This design was run with modified .lib files in place of the original ASAP7 PDK's. Gate delays, capacitances and power were changed (see the excerpt below), so these are not the results of the original ASAP7. The PDK's .lef, .gds and wire RC files are unchanged.

**config.mk**
```make
export PLATFORM = asap7
export DESIGN_NAME = regfile2in_loader
export DESIGN_NICKNAME = d
export VERILOG_FILES = /design/src/rtl/img2col_pkg.sv /design/src/rtl/regfile2in_addr_gen.sv /design/src/rtl/regfile2in_loader.sv
export SDC_FILE = /design/constraint.sdc
export NUM_CORES = 1
export LEC_CHECK = 0
export BUFFER_PORTS_ARGS = -buffer_cell BUFx4_ASAP7_75t_R
export CAP_MARGIN = 5
export CORE_ASPECT_RATIO = 0.7
export CORE_MARGIN = 1
export CORE_UTILIZATION = 40
export CORNER = TC
export DETAILED_ROUTE_END_ITERATION = 8
export GPL_TIMING_DRIVEN = 0
export PLACE_DENSITY = 0.7
export RECOVER_POWER = 50
export SLEW_MARGIN = 20
export SYNTH_ARGS = -nofsm -noshare
export SYNTH_HDL_FRONTEND = slang
export SYNTH_SLANG_ARGS = --single-unit
export TC_NLDM_LIB_FILES = /design/modified/asap7sc7p5t_AO_RVT_TT_nldm_211120.lib /design/modified/asap7sc7p5t_INVBUF_RVT_TT_nldm_220122.lib /design/modified/asap7sc7p5t_OA_RVT_TT_nldm_211120.lib /design/modified/asap7sc7p5t_SIMPLE_RVT_TT_nldm_211120.lib /design/modified/asap7sc7p5t_SEQ_RVT_TT_nldm_220123.lib
```
**constraint.sdc**
```tcl
# times in ps, capacitances in fF
create_clock -name clk -period 430 [get_ports clk]
set_clock_uncertainty 20 [all_clocks]
set_input_delay 21.5 -clock clk [delete_from_list [all_inputs] [get_ports clk]]
set_output_delay 21.5 -clock clk [all_outputs]
set_load 1 [all_outputs]
```
**src/rtl/img2col_pkg.sv**
```systemverilog
// Shared state encoding and default sizing for the img2col register-file loader blocks.
package img2col_pkg;

    localparam int DATA_WIDTH_DEF  = 16;
    localparam int REG_NUM_DEF     = 25;
    localparam int ADDRESS_NUM_DEF = 5;

    typedef enum logic [2:0] {
        IDLE  = 3'd0,
        FILL  = 3'd1,
        FLUSH = 3'd2,
        READ  = 3'd3,
        DONE  = 3'd4
    } loader_state_e;

endpackage

```
**src/rtl/regfile2in_addr_gen.sv**
```systemverilog
// Pair write pointer for the loader: clears on a new window, steps by two per accepted beat,
// and flags the final beat and the odd single-word tail.
module regfile2in_addr_gen
    import img2col_pkg::*;
#(
    parameter int reg_num     = REG_NUM_DEF,
    parameter int address_num = ADDRESS_NUM_DEF
) (
    input  logic                   clk,
    input  logic                   rst,
    input  logic                   clear,
    input  logic                   advance,
    output logic [address_num-1:0] ptr,
    output logic [address_num-1:0] ptr_plus1,
    output logic                   last_beat,
    output logic                   odd_tail
);

    localparam int CW = address_num + 1;
    localparam logic [CW-1:0] LIMIT = CW'(reg_num);
    localparam logic [CW-1:0] TAIL  = CW'(reg_num - 1);
    localparam bit REG_NUM_ODD      = (reg_num % 2) != 0;

    logic [address_num-1:0] ptr_q;
    logic [address_num-1:0] ptr_d;
    logic [CW-1:0]          ptr_wide;

    always_comb begin
        ptr_d = ptr_q;
        if (clear) begin
            ptr_d = '0;
        end else if (advance) begin
            ptr_d = ptr_q + address_num'(2);
        end
    end

    always_ff @(posedge clk) begin
        if (rst) begin
            ptr_q <= '0;
        end else begin
            ptr_q <= ptr_d;
        end
    end

    // One extra bit so the compare near the top of the address space cannot wrap.
    assign ptr_wide  = {1'b0, ptr_q};
    assign ptr       = ptr_q;
    assign ptr_plus1 = ptr_q + address_num'(1);
    assign last_beat = (ptr_wide + CW'(2)) >= LIMIT;
    assign odd_tail  = REG_NUM_ODD && (ptr_wide == TAIL);

endmodule

```
**src/rtl/regfile2in_loader.sv**
```systemverilog
// Loads one register-file window from a two-word stream, then pulses the parallel read and done.
// Define REGFILE2IN_LOADER_ABORT_EN to add an abort input that drops the current window.
module regfile2in_loader
    import img2col_pkg::*;
#(
    parameter int data_width  = DATA_WIDTH_DEF,
    parameter int reg_num     = REG_NUM_DEF,
    parameter int address_num = ADDRESS_NUM_DEF
) (
    input  logic                   clk,
    input  logic                   rst,
`ifdef REGFILE2IN_LOADER_ABORT_EN
    input  logic                   abort,
`endif
    input  logic                   start,
    input  logic                   in_valid,
    output logic                   in_ready,
    input  logic [data_width-1:0]  in_data1,
    input  logic [data_width-1:0]  in_data2,
    output logic [data_width-1:0]  in1,
    output logic [data_width-1:0]  in2,
    output logic [address_num-1:0] adrs_in1,
    output logic [address_num-1:0] adrs_in2,
    output logic                   wr_ctrl,
    output logic                   r_ctrl,
    output logic                   busy,
    output logic                   done
);

    loader_state_e state_q;
    loader_state_e state_d;

    logic [data_width-1:0]  in1_q;
    logic [data_width-1:0]  in1_d;
    logic [data_width-1:0]  in2_q;
    logic [data_width-1:0]  in2_d;
    logic [address_num-1:0] adrs1_q;
    logic [address_num-1:0] adrs1_d;
    logic [address_num-1:0] adrs2_q;
    logic [address_num-1:0] adrs2_d;
    logic                   wr_ctrl_q;
    logic                   wr_ctrl_d;

    logic                   abort_req;
    logic                   accept;
    logic                   clear_ptr;
    logic                   last_beat;
    logic                   odd_tail;
    logic [address_num-1:0] ptr;
    logic [address_num-1:0] ptr_plus1;

`ifdef REGFILE2IN_LOADER_ABORT_EN
    assign abort_req = abort && (state_q != IDLE);
`else
    assign abort_req = 1'b0;
`endif

    regfile2in_addr_gen #(
        .reg_num     (reg_num),
        .address_num (address_num)
    ) u_addr_gen (
        .clk       (clk),
        .rst       (rst),
        .clear     (clear_ptr),
        .advance   (accept),
        .ptr       (ptr),
        .ptr_plus1 (ptr_plus1),
        .last_beat (last_beat),
        .odd_tail  (odd_tail)
    );

    // Refusing the handshake during abort keeps the offered beat and the write port untouched.
    assign in_ready = (state_q == FILL) && !abort_req;

    always_comb begin
        state_d   = state_q;
        in1_d     = in1_q;
        in2_d     = in2_q;
        adrs1_d   = adrs1_q;
        adrs2_d   = adrs2_q;
        wr_ctrl_d = 1'b0;
        accept    = 1'b0;
        clear_ptr = 1'b0;

        case (state_q)
            IDLE: begin
                if (start) begin
                    state_d   = FILL;
                    clear_ptr = 1'b1;
                end
            end
            FILL: begin
                if (in_valid && in_ready) begin
                    accept    = 1'b1;
                    wr_ctrl_d = 1'b1;
                    in1_d     = in_data1;
                    adrs1_d   = ptr;
                    if (odd_tail) begin
                        in2_d   = in_data1;
                        adrs2_d = ptr;
                    end else begin
                        in2_d   = in_data2;
                        adrs2_d = ptr_plus1;
                    end
                    if (last_beat) begin
                        state_d = FLUSH;
                    end
                end
            end
            FLUSH:   state_d = READ;
            READ:    state_d = DONE;
            DONE:    state_d = IDLE;
            default: state_d = IDLE;
        endcase

        if (abort_req) begin
            state_d = IDLE;
        end
    end

    always_ff @(posedge clk) begin
        if (rst) begin
            state_q   <= IDLE;
            in1_q     <= '0;
            in2_q     <= '0;
            adrs1_q   <= '0;
            adrs2_q   <= '0;
            wr_ctrl_q <= 1'b0;
        end else begin
            state_q   <= state_d;
            in1_q     <= in1_d;
            in2_q     <= in2_d;
            adrs1_q   <= adrs1_d;
            adrs2_q   <= adrs2_d;
            wr_ctrl_q <= wr_ctrl_d;
        end
    end

    assign in1      = in1_q;
    assign in2      = in2_q;
    assign adrs_in1 = adrs1_q;
    assign adrs_in2 = adrs2_q;
    assign wr_ctrl  = wr_ctrl_q;
    assign r_ctrl   = (state_q == READ);
    assign busy     = (state_q != IDLE);
    assign done     = (state_q == DONE);

endmodule

```
**asap7_excerpts/config.mk**
```make
# From asap7/config.mk (excerpt)
# A value set with ?= is a default, which the design's own settings replace.
export DONT_USE_CELLS          = *x1p*_ASAP7* *xp*_ASAP7*
export DONT_USE_CELLS          += SDF* ICG*
export IO_PLACER_H             ?= M4
export IO_PLACER_V             ?= M5
export MIN_ROUTING_LAYER       ?= M2
export MIN_CLK_ROUTING_LAYER   ?= M4
export MAX_ROUTING_LAYER       ?= M7
```
**asap7_excerpts/tech.lef**
```lef
# From asap7/lef/asap7_tech_1x_201209.lef (excerpt)
LAYER M1
  TYPE ROUTING ;
  DIRECTION VERTICAL ;
  PITCH 0.036 ;
  WIDTH 0.018 ;
END M1
LAYER M2
  TYPE ROUTING ;
  DIRECTION HORIZONTAL ;
  WIDTH 0.018 ;
  PITCH 0.045 0.036 ;
END M2
LAYER M3
  TYPE ROUTING ;
  DIRECTION VERTICAL ;
  PITCH 0.036 ;
  WIDTH 0.018 ;
END M3
LAYER M4
  TYPE ROUTING ;
  DIRECTION HORIZONTAL ;
  PITCH 0.048 ;
  WIDTH 0.024 ;
END M4
LAYER M5
  TYPE ROUTING ;
  DIRECTION VERTICAL ;
  PITCH 0.048 ;
  WIDTH 0.024 ;
END M5
LAYER M6
  TYPE ROUTING ;
  DIRECTION HORIZONTAL ;
  PITCH 0.064 ;
  WIDTH 0.032 ;
END M6
LAYER M7
  TYPE ROUTING ;
  DIRECTION VERTICAL ;
  PITCH 0.064 ;
  WIDTH 0.032 ;
  TYPE ROUTING ;
  DIRECTION VERTICAL ;
END M7
# From asap7/lef/asap7sc7p5t_28_R_1x_220121a.lef (excerpt)
SITE asap7sc7p5t
  CLASS CORE ;
  SIZE 0.054 BY 0.270 ;
END asap7sc7p5t
```
**asap7_excerpts/setRC.tcl**
```tcl
# From asap7/setRC.tcl (excerpt)
# kohm/um and fF/um, for estimates until the routed wires are extracted.
set_layer_rc -layer M2 -resistance 4.62311E-02 -capacitance 1.84542E-01
set_layer_rc -layer M3 -resistance 3.63251E-02 -capacitance 1.53955E-01
set_layer_rc -layer M4 -resistance 2.03083E-02 -capacitance 1.89434E-01
set_layer_rc -layer M5 -resistance 1.93005E-02 -capacitance 1.71593E-01
set_layer_rc -layer M6 -resistance 1.18619E-02 -capacitance 1.76146E-01
set_layer_rc -layer M7 -resistance 1.25311E-02 -capacitance 1.47030E-01
set_wire_rc -signal -resistance 3.23151E-02 -capacitance 1.73323E-01
set_wire_rc -clock -resistance 5.13971E-02 -capacitance 1.44549E-01
```
**asap7_excerpts/modified/cells.lib**
```liberty
/* modified .lib: these are not the original PDK's values */
/* An excerpt, not the whole library; the values are the modified ones that the flow read. It holds,
   for a selection of cell families, the type with the most total area after synthesis of run 1. It
   also covers part of the worst setup path after synthesis of run 1. Some of that path's arcs have
   their delay table, with only the index points near the path's slews and loads. Where several
   tables fit an arc's edges, the slowest sets its delay; tables that set no delay on this path are
   left out. The other tables are samples, cut to their first index points. Units and nominal
   conditions, the same in each file, are given once. Other cells, attributes and tables are
   omitted. */
/* /design/modified/asap7sc7p5t_AO_RVT_TT_nldm_211120.lib (modified) */
library (asap7sc7p5t_AO_RVT_TT_nldm_211120) {
  delay_model : table_lookup;
  capacitive_load_unit (1,ff);
  leakage_power_unit : "1pW";
  time_unit : "1ps";
  voltage_unit : "1V";
  nom_voltage : 0.7;
  lu_table_template (delay_template_7x7_x1) {
    variable_1 : input_net_transition;
    variable_2 : total_output_net_capacitance;
  }
  cell (AO21x1_ASAP7_75t_R) {
    area : 0.08748;
    leakage_power () {
      value : 58.2398;
    }
    pin (Y) {
      direction : output;
      function : "(A1 * A2) + (B)";
      timing () {
        related_pin : "A1";
        timing_sense : positive_unate;
        timing_type : combinational;
        cell_rise (delay_template_7x7_x1) {
          index_1 ("5, 10");
          index_2 ("0.72, 1.44, 2.88");
          values ( \
            "23.3916, 27.9828, 36.3254", \
            "24.9459, 29.5349, 37.8699" \
          );
        }
      }
    }
    pin (A1) {
      direction : input;
      capacitance : 0.472621;
    }
    pin (A2) {
      direction : input;
      capacitance : 0.484517;
    }
    pin (B) {
      direction : input;
      capacitance : 0.485126;
    }
  }
}
/* /design/modified/asap7sc7p5t_INVBUF_RVT_TT_nldm_220122.lib (modified) */
library (asap7sc7p5t_INVBUF_RVT_TT_nldm_211120) {
  lu_table_template (delay_template_7x7_x1) {
    variable_1 : input_net_transition;
    variable_2 : total_output_net_capacitance;
  }
  cell (BUFx12f_ASAP7_75t_R) {
    area : 0.26244;
    pin (Y) {
      direction : output;
      function : "A";
      timing () {
        related_pin : "A";
        timing_sense : positive_unate;
        timing_type : combinational;
        cell_fall (delay_template_7x7_x1) {
          index_1 ("10, 20, 40");
          index_2 ("5.76, 11.52");
          values ( \
            "28.0882, 31.7569", \
            "33.5149, 37.1701", \
            "42.7626, 46.5386" \
          );
        }
      }
    }
    pin (A) {
      direction : input;
      capacitance : 2.10859;
    }
  }
  cell (BUFx2_ASAP7_75t_R) {
    area : 0.0729;
    leakage_power () {
      value : 120.055;
    }
    pin (Y) {
      direction : output;
      function : "A";
    }
    pin (A) {
      direction : input;
      capacitance : 0.480851;
    }
  }
  cell (INVx1_ASAP7_75t_R) {
    area : 0.04374;
    leakage_power () {
      value : 41.9502;
    }
    pin (Y) {
      direction : output;
      function : "!A";
      timing () {
        related_pin : "A";
        timing_sense : negative_unate;
        timing_type : combinational;
        cell_rise (delay_template_7x7_x1) {
          index_1 ("5, 10, 20");
          index_2 ("0.72, 1.44, 2.88");
          values ( \
            "6.90715, 9.84125, 15.5755", \
            "8.69936, 11.6159, 17.3129", \
            "11.5932, 15.2686, 21.1646" \
          );
        }
      }
    }
    pin (A) {
      direction : input;
      capacitance : 0.582732;
    }
  }
}
/* /design/modified/asap7sc7p5t_OA_RVT_TT_nldm_211120.lib (modified) */
library (asap7sc7p5t_OA_RVT_TT_nldm_211120) {
  lu_table_template (delay_template_7x7_x1) {
    variable_1 : input_net_transition;
    variable_2 : total_output_net_capacitance;
  }
  power_lut_template (power_template_7x7_x1) {
    variable_1 : input_transition_time;
    variable_2 : total_output_net_capacitance;
  }
  cell (OA211x2_ASAP7_75t_R) {
    area : 0.11664;
    leakage_power () {
      value : 112.497;
    }
    pin (Y) {
      direction : output;
      function : "(A1 * B * C) + (A2 * B * C)";
      timing () {
        related_pin : "B";
        timing_sense : positive_unate;
        timing_type : combinational;
        when : "(A1 * !A2 * C)";
        cell_rise (delay_template_7x7_x1) {
          index_1 ("10, 20, 40, 80");
          index_2 ("1.44, 2.88");
          values ( \
            "51.8137, 59.4349", \
            "56.2146, 63.8322", \
            "64.9064, 72.3836", \
            "77.1446, 85.0008" \
          );
        }
      }
      internal_power () {
        related_pin : "C";
        when : "(!A1 * A2 * B)";
        rise_power (power_template_7x7_x1) {
          index_1 ("5, 10, 20");
          index_2 ("1.44, 2.88");
          values ( \
            "0.158732, 0.163946", \
            "0.15707, 0.162401", \
            "0.155886, 0.160808" \
          );
        }
      }
    }
    pin (A1) {
      direction : input;
      capacitance : 0.507616;
    }
    pin (A2) {
      direction : input;
      capacitance : 0.537584;
    }
    pin (B) {
      direction : input;
      capacitance : 0.409564;
    }
    pin (C) {
      direction : input;
      capacitance : 0.420632;
    }
  }
}
/* /design/modified/asap7sc7p5t_SIMPLE_RVT_TT_nldm_211120.lib (modified) */
library (asap7sc7p5t_SIMPLE_RVT_TT_nldm_211120) {
  lu_table_template (delay_template_7x7_x1) {
    variable_1 : input_net_transition;
    variable_2 : total_output_net_capacitance;
  }
  power_lut_template (power_template_7x7_x1) {
    variable_1 : input_transition_time;
    variable_2 : total_output_net_capacitance;
  }
  cell (AND3x1_ASAP7_75t_R) {
    area : 0.08748;
    leakage_power () {
      value : 52.3952;
    }
    pin (Y) {
      direction : output;
      function : "(A * B * C)";
      timing () {
        related_pin : "A";
        timing_sense : positive_unate;
        timing_type : combinational;
        cell_rise (delay_template_7x7_x1) {
          index_1 ("5, 10");
          index_2 ("0.72, 1.44");
          values ( \
            "30.2264, 35.4461", \
            "32.0146, 37.2996" \
          );
        }
      }
    }
    pin (A) {
      direction : input;
      capacitance : 0.501292;
    }
    pin (B) {
      direction : input;
      capacitance : 0.470063;
    }
    pin (C) {
      direction : input;
      capacitance : 0.469446;
    }
  }
  cell (NAND2x1_ASAP7_75t_R) {
    area : 0.08748;
    leakage_power () {
      value : 37.4066;
    }
    pin (Y) {
      direction : output;
      function : "(!A) + (!B)";
      timing () {
        related_pin : "B";
        timing_sense : negative_unate;
        timing_type : combinational;
        cell_rise (delay_template_7x7_x1) {
          index_1 ("10, 20");
          index_2 ("0.72, 1.44");
          values ( \
            "13.0074, 16.8558", \
            "17.0348, 21.4783" \
          );
        }
        cell_fall (delay_template_7x7_x1) {
          index_1 ("20, 40, 80, 160");
          index_2 ("2.88, 5.76, 11.52");
          values ( \
            "22.7145, 33.2616, 54.2444", \
            "29.6539, 41.926, 63.1488", \
            "38.4261, 55.1054, 80.3944", \
            "49.2355, 72.0742, 105.548" \
          );
        }
      }
      internal_power () {
        related_pin : "B";
        rise_power (power_template_7x7_x1) {
          index_1 ("5, 10, 20");
          index_2 ("0.72, 1.44");
          values ( \
            "0.190017, 0.197576", \
            "0.182542, 0.188464", \
            "0.175147, 0.179653" \
          );
        }
      }
    }
    pin (A) {
      direction : input;
      capacitance : 0.871361;
    }
    pin (B) {
      direction : input;
      capacitance : 0.871491;
    }
  }
  cell (NOR2x1_ASAP7_75t_R) {
    area : 0.08748;
    leakage_power () {
      value : 36.1076;
    }
    pin (Y) {
      direction : output;
      function : "(!A * !B)";
      timing () {
        related_pin : "A";
        timing_sense : negative_unate;
        timing_type : combinational;
        cell_rise (delay_template_7x7_x1) {
          index_1 ("5, 10, 20");
          index_2 ("0.72, 1.44, 2.88");
          values ( \
            "9.59102, 12.4904, 18.2021", \
            "11.1448, 14.0671, 19.8085", \
            "13.6119, 16.8636, 22.6358" \
          );
        }
      }
    }
    pin (A) {
      direction : input;
      capacitance : 1.00136;
    }
    pin (B) {
      direction : input;
      capacitance : 1.01718;
    }
  }
  cell (OR3x2_ASAP7_75t_R) {
    area : 0.10206;
    pin (Y) {
      direction : output;
      function : "(A) + (B) + (C)";
      timing () {
        related_pin : "C";
        timing_sense : positive_unate;
        timing_type : combinational;
        cell_fall (delay_template_7x7_x1) {
          index_1 ("10, 20, 40, 80");
          index_2 ("1.44, 2.88, 5.76");
          values ( \
            "38.3469, 42.7418, 49.7334", \
            "40.4832, 44.8896, 51.9166", \
            "44.6062, 49.0033, 56.0136", \
            "51.0445, 55.5611, 62.7976" \
          );
        }
      }
    }
    pin (A) {
      direction : input;
      capacitance : 0.609204;
    }
    pin (B) {
      direction : input;
      capacitance : 0.567645;
    }
    pin (C) {
      direction : input;
      capacitance : 0.597884;
    }
  }
  cell (OR5x1_ASAP7_75t_R) {
    area : 0.11664;
    leakage_power () {
      value : 36.1064;
    }
    pin (Y) {
      direction : output;
      function : "(A) + (B) + (C) + (D) + (E)";
    }
    pin (A) {
      direction : input;
      capacitance : 0.532161;
    }
    pin (B) {
      direction : input;
      capacitance : 0.483757;
    }
    pin (C) {
      direction : input;
      capacitance : 0.482046;
    }
    pin (D) {
      direction : input;
      capacitance : 0.482695;
    }
    pin (E) {
      direction : input;
      capacitance : 0.521122;
    }
  }
  cell (TIELOx1_ASAP7_75t_R) {
    area : 0.04374;
    leakage_power () {
      value : 1.40725;
    }
    pin (L) {
      direction : output;
      function : "0";
    }
  }
}
/* /design/modified/asap7sc7p5t_SEQ_RVT_TT_nldm_220123.lib (modified) */
library (asap7sc7p5t_SEQ_RVT_TT_nldm_220123) {
  lu_table_template (delay_template_7x7) {
    variable_1 : input_net_transition;
    variable_2 : total_output_net_capacitance;
  }
  power_lut_template (passive_power_template_7x1) {
    variable_1 : input_transition_time;
  }
  cell (DFFHQNx1_ASAP7_75t_R) {
    area : 0.2916;
    leakage_power () {
      value : 179.195;
    }
    pin (QN) {
      direction : output;
      function : "IQN";
      timing () {
        related_pin : "CLK";
        timing_sense : non_unate;
        timing_type : rising_edge;
        cell_rise (delay_template_7x7) {
          index_1 ("5, 10");
          index_2 ("2.88, 5.76");
          values ( \
            "71.0369, 86.873", \
            "73.0991, 88.933" \
          );
        }
      }
    }
    pin (CLK) {
      direction : input;
      capacitance : 0.375041;
      internal_power () {
        when : "(!D * !QN)";
        fall_power (passive_power_template_7x1) {
          index_1 ("5, 10, 20");
          values ( \
            "0.309872, 0.308019, 0.304833" \
          );
        }
      }
    }
    pin (D) {
      direction : input;
      capacitance : 0.441469;
    }
    ff (IQN,IQNN) {
      clocked_on : "CLK";
      next_state : "!D";
    }
  }
}
```
# results with the modified .lib
### Word-level counts from Yosys, hierarchy flattened

Index checks and enable logic that the tools add are counted.

| operators by class | value |
|---|---|
| add/sub/neg operators | 3 |
| magnitude comparators | 1 |
| equal/unequal tests | 8 |
| multiplexer cells | 10 |
| reductions and logical operators | 6 |

Operators with widths:

| kind | number |
|---|---|
| $mux 16 | 1 |
| $pmux 3 s4 | 1 |
| $mux 3 | 3 |
| $add 5x2->6 const B | 1 |
| $eq 3x2->1 const B | 2 |
| $ge 6x5->1 const B | 1 |
| $add 5x1->5 const B | 1 |
| $add 5x2->5 const B | 1 |
| $eq 5x5->1 const B | 1 |
| $mux 5 | 1 |
| $mux 1 | 4 |
| $ne 2x1->1 const B | 2 |
| $eq 3x1->1 const B | 1 |
| $eq 3x3->1 const B | 1 |
| $logic_not 3->1 | 1 |
| $reduce_and 3->1 | 1 |
| $reduce_bool 3->1 | 1 |
| $ne 2x2->1 const B | 1 |
| $reduce_and 2->1 | 1 |
| $reduce_or 2->1 | 1 |
| $logic_and 1x1->1 | 1 |

| storage, ports and cells | value |
|---|---|
| register bits after elaboration | 51 |
| bits of input ports | 36 |
| output and inout port bits | 47 |
| logic and storage cells | 35 |

### Logic depth before layout (Yosys ltp)

Gate-level depths: netlist of run 1.

| logic depth | value |
|---|---|
| word-level depth | 5 |
| mapped depth | 6 |
| depth with buffers taken out | 4 |

### Hierarchy

A second synthesis of run 1 with hierarchy kept.

| unflattened totals | value |
|---|---|
| cell total of the unflattened synthesis | 321 |
| area total of the unflattened synthesis | 41.728 um2 |

Modules (own cells, without submodules):

| module | times used | cells an instance | area each (um2) | seq. area each (um2) |
|---|---|---|---|---|
| regfile2in_loader | 1 | 288 | 37.733 | 13.414 |
| regfile2in_addr_gen | 1 | 33 | 3.995 | 1.166 |

### Worst setup path after synthesis of run 1

Ideal clock, no wire load.

| path | value |
|---|---|
| kind | reg2reg |
| start point | register state_q[2] |
| end point | register in2_q[4] (netlist: in2[4]) |
| library setup time | 25.6 ps |
| arrival | 290.3 ps |
| data required time | 384.4 ps |
| setup slack | 94.1 ps |
| stages on the path, launching flop included | 7 |
| path buffers | 2 |
| period minus slack after synthesis | 335.9 ps |
| cell sequence | DFFHQNx1 -> NAND2x1 -> OR3x2 -> BUFx12f -> BUFx12f -> NAND2x1 -> OA211x2 |

| between the ends | value |
|---|---|
| longest elaborated chain between the ends | 3 |

Ends and longest elaborated chain:

| what | RTL line | source |
|---|---|---|
| from (decl) | regfile2in_loader.sv:30 | `loader_state_e state_q;` |
| from (signal assigned) | regfile2in_loader.sv:130 | `state_q <= state_d;` |
| $eq 3x1->1 (*) | regfile2in_loader.sv:73, regfile2in_loader.sv:85 |  |
| $logic_and 1x1->1 | regfile2in_loader.sv:93 | `if (in_valid && in_ready) begin` |
| $reduce_and 2->1 (no line) (*) | - |  |
| to (signal assigned) | regfile2in_loader.sv:132 | `in2_q <= in2_d;` |
| to (decl) | regfile2in_loader.sv:35 | `logic [data_width-1:0] in2_q;` |

Every way passes the cells marked *; elsewhere a longest branch is shown, timed or not.
A chain may end at the register's enable or synchronous reset.

### Worst setup path in the final report of run 1

| path | value |
|---|---|
| start point | register state_q[0] |
| end point | output r_ctrl |

| between the ends | value |
|---|---|
| longest elaborated chain between the ends | 1 |

Ends and longest elaborated chain:

| what | RTL line | source |
|---|---|---|
| $eq 3x2->1 | regfile2in_loader.sv:144 | `assign r_ctrl = (state_q == READ);` |
| to (decl) | regfile2in_loader.sv:25 | `output logic r_ctrl,` |

No other way between the ends.

### Use of the excerpt's cells after synthesis of run 1

Cells by type:

| cell | number | area (um2) |
|---|---|---|
| DFFHQNx1 | 45 | 13.122 |
| OA211x2 | 38 | 4.432 |
| NAND2x1 | 38 | 3.324 |
| INVx1 | 49 | 2.143 |
| AND3x1 | 22 | 1.925 |
| AO21x1 | 17 | 1.487 |
| BUFx2 | 12 | 0.875 |
| BUFx12f | 2 | 0.525 |
| NOR2x1 | 2 | 0.175 |
| OR5x1 | 1 | 0.117 |
| OR3x2 | 1 | 0.102 |
| TIELOx1 | 1 | 0.044 |
| other types (14) | 25 | 2.858 |
| total | 253 | 31.128 |

### Slew, load and delay along the worst setup path after synthesis of run 1

Ideal clock, no wire load.

| launch | value |
|---|---|
| kind | reg2reg |
| launch clock arrival | 0.0 ps |

Arc by arc:

| cell | arc | transitions | input slew (ps) | load capacitance (fF) | arc delay (ps) | arrival at the output (ps) |
|---|---|---|---|---|---|---|
| DFFHQNx1 | CLK->QN | rise->rise | 0.0 | 3.31 | 71.4 | 71.4 |
| NAND2x1 | B->Y | rise->fall | 48.5 | 2.88 | 31.5 | 102.9 |
| OR3x2 | C->Y | fall->fall | 38.0 | 3.72 | 50.6 | 153.5 |
| BUFx12f | A->Y | fall->fall | 23.9 | 9.79 | 37.9 | 191.4 |
| BUFx12f | A->Y | fall->fall | 17.7 | 8.71 | 34.1 | 225.5 |
| NAND2x1 | B->Y | fall->rise | 16.3 | 0.41 | 13.7 | 239.3 |
| OA211x2 | B->Y | rise->rise | 20.3 | 0.44 | 51.1 | 290.3 |

| at the end point | value |
|---|---|
| arrival | 290.3 ps |
| data required time | 384.4 ps |
| setup slack | 94.1 ps |

# results with the modified .lib
==> flow_metrics.py, run 1 <==
metrics = {
    "run_status": {
        "status": "complete, no violations",
    },
    "clock_network": {
        "cts_root_buf": "BUFx2",
        "cts_tree": "done",
        "cts_buffers": 5,
        "clk_path_buf_depth": 2,
        "cts_resized": 0,
        "htreeDepth": 2,
        "path_clk_slew_ps": 56,
        "clock_latency_ps": 84,
        "cts.sinks": 45,
    },
    "drt": {
        "drt_first_pass_iters": 3,
        "drt_wl_total_um": 703,
        "dr_wl_m4_um": 65,
        "vias": 2518,
        "antenna_left": 0,
        "routed_via_density": 6.024,
        "drt_first_iter_violations": 77,
        "drc": 0,
        "wl_m2_um": 320,
        "route.m3.wl_um": 281,
        "post_drt_wl_per_cell_um": 1.682,
    },
    "critical_path": {
        "r2r-end": "in2[3]",
        "crit_required_ps": 389,
        "worstPathCellList": "BUFx2, INVx1, AND3x1, BUFx2, BUFx4",
        "slowest_stage": "DFFHQNx1",
        "startpoint": "state_q[0]",
        "setup.worst_path.start_class": "register",
        "r2r_cells": 6,
        "crit_type": "register to output pin",
        "crit_path_frequent_cell": "BUFx2",
        "cp.arrival_ps": 330,
        "crit_family": "buffers and inverters",
        "rrSetupSlack_ps": 68,
        "cp-end-kind": "output pin",
        "path_max_fanout": 9,
        "path_buf_inv": 4,
        "r2r-start": "state_q[2]",
        "slowest_delay_ps": 68,
    },
    "timing": {
        "tightest_slew_ps": 65.75,
        "rsz0062_at_grt": "no",
        "max_freq_ghz": 2.693,
        "setup-violations-final": 0,
        "fin_crit_sh": 0.8635,
        "setup_tns_ps": 0,
        "relSlewSlack": 0.7945,
        "finalWorstSetupSlack_ps": 58.71,
        "min_period_ps": 371.3,
        "timing.final.hold_violations": 0,
        "maxSlewViolCount": 0,
    },
    "floorplan": {
        "fp.dieH_um": 9.380,
        "die_area_um2": 117.7,
        "start_util": 0.4076,
        "die_w_um": 12.54,
        "io_pins": 83,
        "core_area_um2": 76.37,
        "rows": 27,
    },
    "power_and_ir_drop": {
        "p_seq_frac": 0.432,
        "switchingPower_mw": 0.06022,
        "p_sw_frac": 0.3416,
        "finalPower_mw": 0.1763,
        "irDropWorstVdd_uv": 1465,
        "power.internal_mw": 0.1160,
        "p_clk_frac": 0.255,
        "comb_power_share": 0.312,
        "leakagePower_nw": 33.65,
        "p_per_area_nw_per_um2": 4089,
    },
    "synth": {
        "yosys_register_bits": 45,
        "synth_area_um2": 31.13,
        "synth_nets": 289,
        "yosysTopAreaCellShare": 0.4215,
        "yosys.area.top_type": "DFFHQNx1",
        "synth_warnings": 1,
        "ys_seq_area_frac": 0.4215,
        "synth_area_leaders": "DFFHQNx1 (42%), OA211x2 (14%), NAND2x1 (11%), INVx1 (6.9%), AND3x1 (6.2%)",
        "netlist_instances": 253,
        "ys_types": 26,
        "postSynthAreaPerCell_um2": 0.1230,
    },
    "global_route": {
        "grt_pass1_wl_um": 1140,
        "grt-ovfl-total": 0,
        "grt_start_max_net_pins": 14,
        "grt_util_all_layers": 0.07540,
        "first_global_vias": 2475,
    },
    "worst_hold_path": {
        "min_from": "in_data2[2]",
        "hold_end": "in2[2]",
        "worstHoldPathType": "input port to register",
        "min_path_cells": 3,
    },
    "final_layout": {
        "layout-area-overhead-vs-synth_pct": 38.50,
        "diodes": 0,
        "nFillCells": 419,
        "drive_above_1_share": 0.4973,
        "fin_nets": 400,
    },
    "placement": {
        "hpwl_um": 513.4,
        "io_buffers": 81,
        "place_ws_ps": 77.26,
        "place.gp.congestion": 0.5436,
    },
    "flow_run": {
        "cap_viol_max_count": 0,
    },
}
[registers in the layout, summed over array words and instances, names as in the netlist]
signal	cells
in1	16
adrs_in2	4
in2	16
state_q	3
wr_ctrl	1
u_addr_gen.ptr	4
adrs_in1	1
[synth_stat cells (all sizes together)]
cell type / n
NAND2: 39
OR2: 1
AO21: 17
AOI21: 2
OA211: 38
INV: 49
OAI21: 3
BUF: 23
DFFHQN: 45
AND3: 22
OA21: 3
AND4: 1
OR5: 1
AND2: 2
AOI211: 1
OR3: 2
NOR2: 3
TIELO: 1
[power groups by stage]
stage          sequential, mW  clock, mW  combinational [mW]
4_1_cts                0.0762     0.0460              0.0555
2_1_floorplan          0.0787          0              0.0289
5_1_grt                0.0767     0.0497              0.0583
3_5_place_dp           0.0792          0              0.0523
6_report               0.0762     0.0450              0.0551
3_3_place_gp           0.0792          0              0.0521
[cell families (layout without fill, tap and decap cells)]
| kind of cell | after synthesis | in the layout | share of synthesized area |
|---|---|---|---|
| AO/OA/AOI/OAI | 64 | 64 | 0.2244 |
| buffers and inverters | 72 | 183 | 0.1457 |
| flip-flops | 45 | 45 | 0.4215 |
| other | 1 | 1 | 0.001405 |
| AND/OR/NAND/NOR | 71 | 71 | 0.2070 |
[final cells by class]
type / count / area [um^2] / share of cell area
well taps: 54 / 1.575 / 0.03652
flip-flops and latches: 45 / 13.12 / 0.3044
clock buffers: 5 / 0.3645 / 0.008455
clock inverters: 2 / 0.1312 / 0.003044
multi-input cells: 135 / 13.43 / 0.3115
tie cells: 1 / 0.04374 / 0.001015
plain buffers: 23 / 2.362 / 0.05479
inverters: 49 / 2.143 / 0.04971
repair buffers: 104 / 9.944 / 0.2306
[worst max-delay path by stage]
stage	to	depth (start not counted)
2_1_floorplan	in2[4]	6
3_3_place_gp	in2[7]	6
3_5_place_dp	in2[6]	6
4_1_cts	r_ctrl	5
5_1_grt	r_ctrl	5
6_report	r_ctrl	5
[layer usage]
metal / vias up / global-route usage / share of wire
M1: 1037 / - / -
M2: 1267 / 0.1902 / 0.46
M3: 167 / 0.1219 / 0.40
M4: 47 / 0.02865 / 0.092
M5: 0 / 0.03012 / 0.050
M6: 0 / 0 / 0
M7: - / 0 / 0
[what timing repair did]
action | CTS | global route
hold endpoints to repair | 22 | 1
endpoints found under the setup margin | 0 | 0
hold buffers | 22 | 1
setup buffers | 0 | 0
[stage by stage]
step                      cells  instance area [um^2]  hold slack [ps]    util
final                       418                 43.11            8.542  0.5645
after global routing        418                 43.11           0.1782  0.5645
after CTS                   417                 43.07            6.089  0.5640
after detailed placement    388                 40.97            37.43  0.5365
after global placement      388                 40.97            37.50  0.5365
after floorplan             253                 31.13           -3.239       -
[cell usage in the layout, fill, tap and decap left out, drive strengths merged]
cell type,n
AND2,2
AND3,22
AND4,1
AO21,17
AOI21,2
AOI211,1
BUF,132
DFFHQN,45
INV,51
NAND2,39
NOR2,3
OA21,3
OA211,38
OAI21,3
OR2,1
OR3,2
OR5,1
TIELO,1
[worst register-to-register path: cells and delay by family (launching register included)]
family	cells	stage delay, ps
flip-flops	1	91
buffers and inverters	2	77
AND/OR/NAND/NOR	3	105
AO/OA/AOI/OAI	1	53
Note: power is estimated with default switching activity, not from simulation.
==> inputs of run 2 (changes only) <==
--- a/config.mk
+++ b/config.mk
@@ -5,6 +5,7 @@
 export SDC_FILE = /design/constraint.sdc
 export NUM_CORES = 1
 export LEC_CHECK = 0
+export ABC_AREA = 1
 export BUFFER_PORTS_ARGS = -buffer_cell BUFx4_ASAP7_75t_R
 export CAP_MARGIN = 5
 export CORE_ASPECT_RATIO = 0.7
@@ -13,7 +14,7 @@
 export CORNER = TC
 export DETAILED_ROUTE_END_ITERATION = 8
 export GPL_TIMING_DRIVEN = 0
-export PLACE_DENSITY = 0.7
+export PLACE_DENSITY = 0.67
 export RECOVER_POWER = 50
 export SLEW_MARGIN = 20
 export SYNTH_ARGS = -nofsm -noshare
# results with the modified .lib
==> flow_metrics.py, run 2 <==
metrics = {
    "global_route": {
        "grt_util_all_layers": 0.07509,
        "grt_start_max_net_pins": 14,
        "first_global_vias": 2995,
        "grt_pass1_wl_um": 1394,
        "grt-ovfl-total": 0,
    },
    "final_layout": {
        "multi_input_area_um2": 19.48,
        "nFillCells": 495,
        "regArea_um2": 13.12,
        "layout-area-overhead-vs-synth_pct": 39.87,
        "diodes": 0,
        "layout_common_cells": "INVx1 (96), BUFx4 (85), BUFx2 (84)",
        "drive_above_1_share": 0.3939,
        "stdcell_count": 550,
        "fin_nets": 525,
        "final_common_cell": "INVx1",
    },
    "synth": {
        "synth_area_um2": 39.94,
        "ys_types": 21,
        "synth_area_leaders": "DFFHQNx1 (33%), NOR2x1 (14%), AOI21x1 (11%), INVx1 (11%), AOI211x1 (9.2%)",
        "synth_ff_type": "DFFHQNx1",
        "yosysTopAreaCellShare": 0.3286,
        "postSynthAreaPerCell_um2": 0.1203,
        "synth_warnings": 1,
        "ys_seq_area_frac": 0.3286,
        "synth_nets": 368,
        "post-synth-top-count-cell": "INVx1",
        "yosys.area.top_type": "DFFHQNx1",
        "synthArstFlopShare": 0,
        "netlist_instances": 332,
        "synth.top_cells.by_count": "INVx1 (96), NOR2x1 (64), DFFHQNx1 (45), AOI21x1 (37), NOR3x1 (22)",
        "yosys_register_bits": 45,
    },
    "floorplan": {
        "rows": 30,
        "fp.dieH_um": 10.36,
        "start_util": 0.4150,
        "core_area_um2": 96.23,
        "die_area_um2": 144.4,
        "die_w_um": 13.94,
        "io_pins": 83,
    },
    "critical_path": {
        "crit_family": "buffers and inverters",
        "setup.worst_path.start_class": "register",
        "cp.arrival_ps": 339,
        "path_buf_inv": 3,
        "crit_required_ps": 389,
        "path_max_fanout": 6,
        "slowest_delay_ps": 63,
        "crit_path_frequent_cell": "NAND2x1",
        "cp-end-kind": "output pin",
        "crit_type": "register to output pin",
        "worstPathCellList": "BUFx2, NAND2x1, INVx1, NAND2x1, BUFx4",
        "slowest_stage": "DFFHQNx1",
    },
    "timing": {
        "timing.final.hold_violations": 0,
        "tightest_slew_ps": 103.1,
        "relSlewSlack": 0.6777,
        "min_period_ps": 380.8,
        "maxSlewViolCount": 0,
        "max_freq_ghz": 2.626,
        "setup-violations-final": 0,
        "fin_crit_sh": 0.8855,
        "rsz0062_at_grt": "no",
        "setup_tns_ps": 0,
    },
    "drt": {
        "drt_first_pass_iters": 4,
        "wl_m2_um": 376,
        "antenna_left": 0,
        "drc": 0,
        "routed_via_density": 5.529,
        "drt_wl_total_um": 846,
        "dr_wl_m4_um": 60,
        "route.m3.wl_um": 368,
        "post_drt_wl_per_cell_um": 1.538,
        "vias": 3041,
        "drt_first_iter_violations": 41,
    },
    "clock_network": {
        "cts_tree": "done",
        "cts_buffers": 5,
        "htreeDepth": 2,
        "path_clk_slew_ps": 35,
        "clock_latency_ps": 88,
        "hold_buffers": 70,
        "clk_path_buf_depth": 2,
        "cts_root_buf": "BUFx4",
        "cts_setup_buffers": 0,
        "cts.sinks": 45,
        "cts_resized": 0,
    },
    "placement": {
        "io_buffers": 80,
        "place_inst": 472,
        "place.gp.congestion": 0.5336,
        "hpwl_um": 610.5,
    },
    "power_and_ir_drop": {
        "leakagePower_nw": 38.54,
        "irDropWorstVdd_uv": 1396,
        "p_per_area_nw_per_um2": 4218,
    },
    "worst_hold_path": {
        "worstHoldPathType": "input port to register",
    },
    "flow_run": {
        "cap_viol_max_count": 0,
    },
    "run_status": {
        "status": "complete, no violations",
    },
}
## run 2: cell count changes after synthesis, sizes merged, moves of 17 or more
cell	change
AOI21	+35
NOR2	+63
AO21	-17
AND3	-21
NOR3	+23
AOI211	+20
INV	+48
OA211	-38
NAND2	-28
## run 2: cells by family after synthesis
logic type / after synthesis / synth area share
other cells: 1 / 0.001095
flops: 45 / 0.3286
buf+inv: 123 / 0.1825
compound gates: 58 / 0.2001
simple gates: 105 / 0.2877
## run 2: report_power, final
group	total, mW	switching [mW]	internal, mW	leakage (nW)
Combinational	0.0907	0.0474	0.0433	29.7
Sequential	0.0788	0.00426	0.0746	7.81
Clock	0.0661	0.0344	0.0317	0.987
## run 2: final timing paths
path / startpoint / to / slack, ps / depth (start not counted)
worst max-delay path: state_q[0] / busy / 49 / 5
worst min-delay path: start / u_addr_gen.ptr[1] / 5 / 5
worst max register to register: u_addr_gen.ptr[1] / in2[4] / 93 / 6
worst min register to register: in1[7] / in1[7] / 58 / 3
## run 2: metal layers
| metal | global-route usage | vias to the layer above | share of wire |
|---|---|---|---|
| M1 | - | 1287 | - |
| M2 | 0.1798 | 1561 | 0.44 |
| M3 | 0.1349 | 142 | 0.43 |
| M4 | 0.02832 | 51 | 0.071 |
| M5 | 0.02514 | 0 | 0.047 |
| M6 | 0 | 0 | 0 |
| M7 | 0 | - | 0 |
## run 2: worst min-delay path, stage by stage
cell and delay [ps]:
BUFx2 20, BUFx4 36, AOI21x1 15, INVx1 23, AOI21x1 17
## run 2: final cells by class
type,count,share of cell area
repair buffers,150,0.2375
inverters,97,0.07648
plain buffers,26,0.05377
well taps,60,0.03132
clock inverters,1,0.001044
tie cells,1,0.0007831
flip-flops and latches,45,0.2349
multi-input cells,163,0.3487
clock buffers,7,0.01540
## run 2: stage by stage
stage | total power, mW | cell area [um^2] | worst slack, ps | hold slack, ps | util
after floorplan | 0.1339 | 39.93 | 114.8 | 16.47 | -
after global placement | 0.1635 | 49.85 | 94.06 | 54.28 | 0.5180
after detailed placement | 0.1639 | 49.85 | 94.94 | 54.17 | 0.5180
after CTS | 0.2375 | 55.87 | 61.48 | 4.138 | 0.5806
after global routing | 0.2464 | 55.86 | 32.42 | 5.963 | 0.5805
final | 0.2356 | 55.86 | 49.24 | 4.547 | 0.5805
